## src/rtl/conv_pkg.sv

```systemverilog
// Shared types and constants for the conv window sequencer slice.
package conv_pkg;

    localparam int unsigned VEC_W      = 64;
    localparam int unsigned CH_PER_VEC = 8;
    localparam int unsigned CH_SHIFT   = $clog2(CH_PER_VEC);

    typedef enum logic [1:0] {
        StIdle,
        StLoad,
        StStream,
        StDone
    } seq_state_t;

    typedef struct packed {
        logic [15:0] channels;
        logic [15:0] width;
        logic [15:0] height;
        logic        stride2;
    } cfg_t;

    // A frame needs at least one full 3x3 window and must fit the counters.
    function automatic logic cfg_bad(cfg_t c, int unsigned max_groups, int unsigned max_dim);
        logic [31:0] groups;
        logic [31:0] w;
        logic [31:0] h;
        groups = 32'(c.channels >> CH_SHIFT);
        w      = 32'(c.width);
        h      = 32'(c.height);
        return (c.channels == 16'd0) ||
               (c.channels[CH_SHIFT-1:0] != '0) ||
               (groups > max_groups) ||
               (w < 32'd3) || (h < 32'd3) ||
               (w > max_dim) || (h > max_dim);
    endfunction

endpackage

```

## src/rtl/pos_counter.sv

```systemverilog
// Nested channel-group / column / row position counter with wrap flags.
module pos_counter #(
    parameter int unsigned GW = 7,
    parameter int unsigned DW = 16
) (
    input  logic          clk_i,
    input  logic          rst_i,
    input  logic          clr_i,
    input  logic          en_i,
    input  logic [GW-1:0] g_max_i,
    input  logic [DW-1:0] col_max_i,
    input  logic [DW-1:0] row_max_i,
    output logic [GW-1:0] g_o,
    output logic [DW-1:0] col_o,
    output logic [DW-1:0] row_o,
    output logic          g_wrap_o,
    output logic          col_wrap_o,
    output logic          row_wrap_o
);

    logic [GW-1:0] g_q, g_d;
    logic [DW-1:0] col_q, col_d;
    logic [DW-1:0] row_q, row_d;

    assign g_wrap_o   = (g_q == g_max_i);
    assign col_wrap_o = (col_q == col_max_i);
    assign row_wrap_o = (row_q == row_max_i);

    always_comb begin
        g_d   = g_q;
        col_d = col_q;
        row_d = row_q;
        if (clr_i) begin
            g_d   = '0;
            col_d = '0;
            row_d = '0;
        end else if (en_i) begin
            if (!g_wrap_o) begin
                g_d = g_q + 1'b1;
            end else begin
                g_d = '0;
                if (!col_wrap_o) begin
                    col_d = col_q + 1'b1;
                end else begin
                    col_d = '0;
                    row_d = row_wrap_o ? '0 : row_q + 1'b1;
                end
            end
        end
    end

    always_ff @(posedge clk_i) begin
        if (rst_i) begin
            g_q   <= '0;
            col_q <= '0;
            row_q <= '0;
        end else begin
            g_q   <= g_d;
            col_q <= col_d;
            row_q <= row_d;
        end
    end

    assign g_o   = g_q;
    assign col_o = col_q;
    assign row_o = row_q;

endmodule

```

## src/rtl/conv_window_sequencer.sv

```systemverilog
// Frame controller: latches the layer config, gates the pixel-vector stream into the
// 3x3 window generator and tags each window with its post-stride output position.
module conv_window_sequencer
    import conv_pkg::*;
#(
    parameter int unsigned MAX_GROUPS = 128,
    parameter int unsigned MAX_DIM    = 1024
) (
    input  logic             clk,
    input  logic             rst,
    input  logic             start,
    input  logic [15:0]      cfg_in_channels,
    input  logic [15:0]      cfg_img_width,
    input  logic [15:0]      cfg_img_height,
    input  logic             cfg_stride2,
    output logic             busy,
    output logic             done,
    output logic             cfg_err,
    input  logic             s_valid,
    input  logic [VEC_W-1:0] s_data,
    output logic             s_ready,
    output logic             win_rst,
    output logic             win_data_valid,
    output logic [VEC_W-1:0] win_pixel,
    output logic             m_valid,
    input  logic             m_ready,
    output logic             m_last_group,
    output logic             m_last,
    output logic [15:0]      m_row,
    output logic [15:0]      m_col
);

    localparam int unsigned GW = (MAX_GROUPS > 1) ? $clog2(MAX_GROUPS) : 1;

    seq_state_t state_q, state_d;
    cfg_t       cfg_q, cfg_d, cfg_in;
    logic       cfg_err_q, cfg_err_d;

    logic [GW-1:0] g, g_max;
    logic [15:0]   row, col;
    logic [15:0]   row_max, col_max;
    logic [15:0]   last_row, last_col;
    logic          g_wrap, col_wrap, row_wrap;
    logic          pos_ok, accept, frame_end;

    assign cfg_in = '{
        channels: cfg_in_channels,
        width:    cfg_img_width,
        height:   cfg_img_height,
        stride2:  cfg_stride2
    };

    assign g_max   = GW'((cfg_q.channels >> CH_SHIFT) - 16'd1);
    assign col_max = cfg_q.width - 16'd1;
    assign row_max = cfg_q.height - 16'd1;

    // With stride 2 the final output sits on the largest even index, not the edge.
    assign last_col = cfg_q.stride2 ? {col_max[15:1], 1'b0} : col_max;
    assign last_row = cfg_q.stride2 ? {row_max[15:1], 1'b0} : row_max;

    pos_counter #(
        .GW (GW),
        .DW (16)
    ) u_pos_counter (
        .clk_i      (clk),
        .rst_i      (rst),
        .clr_i      (state_q == StLoad),
        .en_i       (accept),
        .g_max_i    (g_max),
        .col_max_i  (col_max),
        .row_max_i  (row_max),
        .g_o        (g),
        .col_o      (col),
        .row_o      (row),
        .g_wrap_o   (g_wrap),
        .col_wrap_o (col_wrap),
        .row_wrap_o (row_wrap)
    );

    assign pos_ok = (row >= 16'd2) && (col >= 16'd2) &&
                    (!cfg_q.stride2 || (!row[0] && !col[0]));

    assign accept    = (state_q == StStream) && s_valid && s_ready;
    assign frame_end = accept && g_wrap && col_wrap && row_wrap;

    always_comb begin
        state_d   = state_q;
        cfg_d     = cfg_q;
        cfg_err_d = cfg_err_q;
        case (state_q)
            StIdle: begin
                if (start) begin
                    cfg_d     = cfg_in;
                    cfg_err_d = cfg_bad(cfg_in, MAX_GROUPS, MAX_DIM);
                    state_d   = cfg_err_d ? StDone : StLoad;
                end
            end
            StLoad:   state_d = StStream;
            StStream: if (frame_end) state_d = StDone;
            StDone:   state_d = StIdle;
            default:  state_d = StIdle;
        endcase
    end

    always_ff @(posedge clk) begin
        if (rst) begin
            state_q   <= StIdle;
            cfg_q     <= '0;
            cfg_err_q <= 1'b0;
        end else begin
            state_q   <= state_d;
            cfg_q     <= cfg_d;
            cfg_err_q <= cfg_err_d;
        end
    end

    always_comb begin
        s_ready        = 1'b0;
        win_data_valid = 1'b0;
        m_valid        = 1'b0;
        m_last_group   = 1'b0;
        m_last         = 1'b0;
        m_row          = 16'd0;
        m_col          = 16'd0;
        if (state_q == StStream) begin
            // Only windows that produce an output wait on the consumer.
            s_ready        = !pos_ok || m_ready;
            win_data_valid = s_valid && s_ready;
            m_valid        = s_valid && pos_ok;
            m_last_group   = g_wrap;
            m_last         = m_valid && g_wrap && (row == last_row) && (col == last_col);
            if (m_valid) begin
                m_row = (row - 16'd2) >> cfg_q.stride2;
                m_col = (col - 16'd2) >> cfg_q.stride2;
            end
        end
    end

    assign busy      = (state_q == StLoad) || (state_q == StStream);
    assign done      = (state_q == StDone);
    assign cfg_err   = cfg_err_q;
    assign win_rst   = rst || (state_q != StStream);
    assign win_pixel = s_data;

endmodule

```

## config.mk

```make
export PLATFORM = asap7
export DESIGN_NAME = conv_window_sequencer
export DESIGN_NICKNAME = d
export VERILOG_FILES = /design/src/rtl/conv_pkg.sv /design/src/rtl/pos_counter.sv /design/src/rtl/conv_window_sequencer.sv
export SDC_FILE = /design/constraint.sdc
export NUM_CORES = 1
export LEC_CHECK = 0
export BUFFER_PORTS_ARGS = -buffer_cell BUFx4_ASAP7_75t_R
export CAP_MARGIN = 30
export CORE_AREA = 1 1 19.6 19.8
export CORNER = BC
export CTS_CLUSTER_DIAMETER = 5
export DETAILED_ROUTE_END_ITERATION = 16
export DIE_AREA = 0 0 20.6 20.8
export SLEW_MARGIN = 15
export SYNTH_ARGS = -nofsm -noshare
export SYNTH_HDL_FRONTEND = slang
export SYNTH_SLANG_ARGS = --single-unit
```

## constraint.sdc

```tcl
# times in ps, capacitances in fF
create_clock -name clk -period 445 [get_ports clk]
set_input_delay 89 -clock clk [delete_from_list [all_inputs] [get_ports clk]]
set_output_delay 89 -clock clk [all_outputs]
set_load 10 [all_outputs]
```

==> results of run 1 <==
-- worst register-to-register path, stage by stage, from the launching register on --
cell and delay (ps):
DFFHQNx1 57, AND4x2 52, AND4x1 34, XNOR2x2 26, OR4x1 31, NOR3x1 43, AOI21x1 57, OA211x2 57
-- state kept, by name, indices dropped and copies added, names as in the netlist --
name	cells
cfg_q	40
u_pos_counter.col_o	16
u_pos_counter.row_o	16
cfg_err	1
u_pos_counter.g_o	7
state_q	2
-- routing by layer --
metal / vias to the layer above / wire [µm]
M7: - / 0
M6: 0 / 2
M5: 24 / 82
M4: 155 / 189
M3: 297 / 860
M2: 3868 / 974
M1: 2862 / -
-- worst paths after layout --
kind | endpoint | cells after the start
setup / recovery | m_last | 8
hold / removal | u_pos_counter.g_o[3] | 2
setup reg to reg | u_pos_counter.col_o[1] | 7
hold reg to reg | u_pos_counter.g_o[3] | 2
-- cell type report --
cell class | count | area (µm²) | area share (%)
Multi-Input combinational cell | 592 | 65.7 | 60.2
Sequential cell | 82 | 23.9 | 21.9
Timing Repair Buffer | 110 | 11.0 | 10.1
Tap cell | 138 | 4.02 | 3.69
Inverter | 52 | 2.33 | 2.14
Clock buffer | 11 | 1.59 | 1.46
Clock inverter | 5 | 0.510 | 0.468
-- metrics by stage --
step	instances	worst slack, ps	utilization, %	hold slack (ps)	power, µW
6_report	990	12.3	31.6	50.4	730
5_1_grt	990	1.46	31.6	53.7	750
4_1_cts	990	8.80	31.6	50.4	734
3_5_place_dp	974	57.5	31.0	49.9	526
3_3_place_gp	974	60.9	31.0	50.0	526
2_1_floorplan	856	69.6	-	48.0	550
-- repair_timing --
item | CTS | global route
setup buffers | 0 | 0
setup endpoints to repair | 4 | 4
resized for setup | 1 | 1
gates cloned | 0 | 0
-- cell usage after synthesis (all sizes together) --
master / number / area share (%)
AO31: 1 / 0.23
OR2: 22 / 1.9
AO21: 28 / 2.4
OA31: 1 / 0.21
OAI21: 12 / 1.4
NOR3: 5 / 0.78
DFFHQN: 82 / 23
AOI221: 1 / 0.20
AOI21: 10 / 1.1
AND3: 53 / 4.6
XOR2: 16 / 2.5
BUF: 130 / 10
NAND3: 2 / 0.31
OR4: 24 / 2.4
INV: 52 / 2.3
OAI22: 1 / 0.14
OA21: 33 / 3.3
AO32: 3 / 0.34
OR5: 6 / 0.68
NAND2: 81 / 7.0
AOI211: 7 / 1.2
OA22: 1 / 0.14
XNOR2: 69 / 11
OA211: 49 / 5.6
AO222: 1 / 0.17
AO221: 5 / 0.71
AND5: 16 / 2.0
AO211: 1 / 0.23
AND2: 66 / 6.5
OR3: 24 / 2.1
NOR2: 24 / 2.0
AO22: 1 / 0.13
AND4: 29 / 2.9
-- power groups by stage --
stage | logic, µW | registers (µW) | clock network (µW)
6_report | 201 | 313 | 216
5_1_grt | 210 | 315 | 225
4_1_cts | 202 | 314 | 218
3_5_place_dp | 202 | 325 | 0
3_3_place_gp | 201 | 325 | 0
2_1_floorplan | 230 | 320 | 0
-- cell families after synthesis --
logic type / synth area share (%)
AOI/OAI and AO/OA: 17.4
xor gates and xnor gates: 13.3
buffers and inverters: 12.7
DFF: 23.3
and+or+nand+nor: 33.3
==> reports/results.ini, run 1 <==
[finish]
area_delta_synth_final_pct=6.32
nFillCells=1648
post-route-cell-area_um2=109
layout_common_cells=BUFx4, DFFHQNx1, NAND2x1
layout_commonest_cell=BUFx4
diodes=0
layout.nets=965
drive_above_1_share_pct=46.5

[global_route]
grt-busiest-layer=M2
grt.total_usage_pct=5.90
use_m4_pct=2.14
grtUsagem2_pct=15.0
grt_pass1_wl_mm=3.28
gr-total-overflow=0
grt_use_m3_pct=9.90
grt_max_degree=46
grt_pass1_vias=6404

[synthesis]
syn_inst=856
synth.avg_cell_area_um2=0.120
ys_seq_elements=82
syn_nets=974
ys_seq_area_share_pct=23.3
synth_area_um2=103
ys_types=48
synth.yosys.warnings=1

[pwr]
pwr-share-seq_pct=42.9
p_switching_uw=225
combPwrFrac_pct=27.6
p_leak_uw=0.0772
p_int_uw=505
pwr-share-clk_pct=29.5
p_sw_share_pct=30.8
vdd_ir_drop_max_uv=1790
pwr_density_cell_nw_per_um2=6690

[routing]
drt_wl_total_mm=2.11
ant_nets=0
vias_per_cell=7.28
drt_first_pass_iters=4
vias=7206
drc=0
drt_iter0_drc=193
wl_per_cell_um=2.13

[worst_setup_path]
critPathMaxFanout=10
critPathKind=reg2out
path_cells=AND4x1, AND5x1, XNOR2x2, OR4x1, OR4x1, INVx1, AND5x1, BUFx4
setup.worst_path.start=cfg_q[2]
cpPeakStageDelay_ps=52
crit_path_start_kind=flip-flop
r2r_start=cfg_q[19]
cp-end-kind=output port
r2r_setup_slack_ps=87
crit_family=simple AND/OR/NAND/NOR gates
cp_num_buf_inv=2
slowest_stage=AND4x1
required_ps=356
critPathArrivalTime_ps=344

[clocking]
cts_made_buffers=9
clkSinkCount=82
path_clk_slew_ps=21
root_buffer=BUFx4
clock_latency_ps=50
cts_max_path_buffers=2
ctsHoldBuffers=0
cts_tree=built
cts.htree.levels=3

[sta]
worst_pin_slew_ps=112
relSlewSlack_pct=64.9
period_share_pct=97.2
hold_viol=0
fmax_mhz=2310
fin_tns_setup_ps=0
setup_viol=0
finalMaxSlewViolations=0
finalCriticalPeriod_ps=433
rsz0062_at_grt=no
skew_ps=3.78

[placement]
dp_hpwl_mm=1.69
dpl_cell_area_um2=107
portBuffers=94
gp_congestion=0.541

[floorplan]
rows=69
num_io_pins=223
dieArea_um2=428
core-area_um2=345
initial_utilization_pct=29.7
fp.dieH_um=20.8
die_w_um=20.6

[worst_hold_path]
hp-start=u_pos_counter.g_o[3]
min_path_type=reg2reg

[outcome]
status=finished clean

[flow_run]
max_cap_viol_count=0

No activity file was read; power rests on OpenSTA's default activity.
==> run 2, diff against run 1 <==
==> constraint.sdc (replaced) <==
# times in ps, capacitances in fF
create_clock -name clk -period 410 [get_ports clk]
set_input_delay 82 -clock clk [delete_from_list [all_inputs] [get_ports clk]]
set_output_delay 82 -clock clk [all_outputs]
set_load 10 [all_outputs]
==> run 2 against run 1 <==
  * Register-to-register slack worse by 20 ps
  * Combinational power is 11% higher
  * Non-clock buffer count increased by 13
  * Critical path depth is the same
  * Worst hold slack gained 0.48 ps
  * Die area did not move
  * Highest routed layer unchanged
==> reports/results.ini, run 2 (synthesized netlist as in run 1, its figures left out) <==
[sta]
finalCriticalPeriod_ps=402
worst_pin_slew_ps=126  ; +13.6 ps
finalMaxSlewViolations=0  ; unchanged
hold_viol=0  ; unchanged
skew_ps=3.96  ; +0.178 ps
finalWorstSetupSlack_ps=8.35  ; -3.96 ps
fmax_mhz=2490
period_share_pct=98.0
fin_tns_setup_ps=0  ; unchanged
relSlewSlack_pct=60.6  ; -4.2 points
rsz0062_at_grt=yes
setup_viol=0  ; unchanged

[pwr]
pwr_density_cell_nw_per_um2=7150  ; +6.9%
p_leak_uw=0.0790  ; +2.4%
vdd_ir_drop_max_uv=1660  ; -7.0%
power.total_uw=789  ; +8.1%

[routing]
vias=7139  ; -0.93%
vias_per_cell=7.12  ; -2.2%
wl_per_cell_um=2.10  ; -1.5%
drt_first_pass_iters=4  ; unchanged
drc=0  ; unchanged
ant_nets=0  ; unchanged
drt_wl_total_mm=2.10  ; -0.24%
drt_iter0_drc=127  ; -34%

[global_route]
grt_max_degree=46  ; unchanged
grt_pass1_vias=6414  ; +0.16%
grt_pass1_wl_mm=3.23  ; -1.5%
grt.total_usage_pct=5.85  ; -0.047 points
gr-total-overflow=0  ; unchanged

[clocking]
cts_max_path_buffers=2  ; unchanged
clkSinkCount=82  ; unchanged
root_buffer=BUFx4
path_clk_slew_ps=21  ; about the same
ctsHoldBuffers=0  ; unchanged
cts_tree=built
clock_latency_ps=50  ; about the same
cts.htree.levels=3  ; unchanged
cts_made_buffers=9  ; unchanged

[worst_setup_path]
critPathMaxFanout=8  ; -2
required_ps=328  ; -28 ps
setup.worst_path.start=cfg_q[21]
cp-end-kind=output port
critPathKind=reg2out
crit_path_start_kind=flip-flop
r2r_start=cfg_q[19]
critPathArrivalTime_ps=320  ; -24 ps

[floorplan]
rows=69  ; unchanged
die_w_um=20.6  ; unchanged
dieArea_um2=428  ; unchanged
core-area_um2=345  ; unchanged
fp.dieH_um=20.8  ; unchanged
initial_utilization_pct=29.7  ; unchanged
num_io_pins=223  ; unchanged

[finish]
multi_input_area_um2=65.7  ; unchanged
layout_common_cells=BUFx4, NAND2x1, DFFHQNx1
layout.nets=978  ; +1.3%
top_register=cfg_q
nFillCells=1610  ; -2.3%
final_core_util_pct=32.0  ; +0.35 points
largest_reg_flops=40  ; unchanged
layout_commonest_cell=BUFx4
drive_above_1_share_pct=47.7  ; +1.3 points
diodes=0  ; unchanged
post-route-cell-area_um2=110  ; +1.1%
area_delta_synth_final_pct=7.50
seq_area_um2=24.0  ; +0.24%

[worst_hold_path]
min_path_type=reg2reg
hp-start=u_pos_counter.g_o[3]

[placement]
portBuffers=94  ; unchanged
dp_hpwl_mm=1.70  ; +0.51%
gp_congestion=0.544  ; +0.55%
dpl_cell_area_um2=108  ; +0.98%
pre_cts_ws_ps=51.7  ; -5.77 ps

[outcome]
status=finished clean

[flow_run]
max_cap_viol_count=0  ; unchanged

==> run 2: cell count changes in the layout (fill, tap and decap cells not counted), sizes merged <==
cell,before,now
INV,57,54
BUF,121,137
==> run 2: path summary, 6_finish.rpt <==
kind	slack (ps)	to	cells past startpoint
setup / recovery	8	m_last	8
hold reg to reg	51	u_pos_counter.g_o[3]	2
hold / removal	51	u_pos_counter.g_o[3]	2
setup reg to reg	67	u_pos_counter.col_o[6]	8
==> run 2: cell type report <==
cell class	instances	share of cell area, %
multi-input combinational	592	59.6
sequential	82	21.7
timing repair buffer	123	11.1
tap	138	3.65
inverter	52	2.11
clock buffer	14	1.68
clock inverter	2	0.159
==> run 2: power breakdown <==
part           internal [µW]  total [µW]  switching [µW]
logic                    123         223             100
registers                320         341            21.4
clock network            116         225             109
==> run 2: timing repair <==
action / 4_1_cts / 5_1_grt
endpoints found under the hold margin: 0 / 0
gates resized for setup: 0 / 7
setup endpoints to repair: 1 / 16
setup buffers: 1 / 0
pin swaps: 1 / 0
==> run 2: critical path, cell delays in order (launching register included) <==
cell	delay (ps)
DFFHQNx1	56
AND4x2	43
AND4x1	29
AND2x2	18
XNOR2x2	23
AND2x2	17
AND4x1	21
AND5x1	33
BUFx4	28
==> run 2: metrics by stage <==
step	cells	hold slack [ps]
global route	1003	51.8
floorplan	856	48.0
finish	1003	50.9
CTS	1003	50.9
global placement	986	50.7
detailed placement	986	50.4
==> run 2: metal layers <==
metal	share of wire, %	routed length, µm	GRT usage, %	vias to the layer above
M7	0	0	0	-
M6	0.095	2	0.189	0
M5	3.4	72	1.68	24
M4	8.2	173	2.08	150
M3	42	879	10.1	260
M2	46	976	14.8	3818
M1	-	-	-	2887
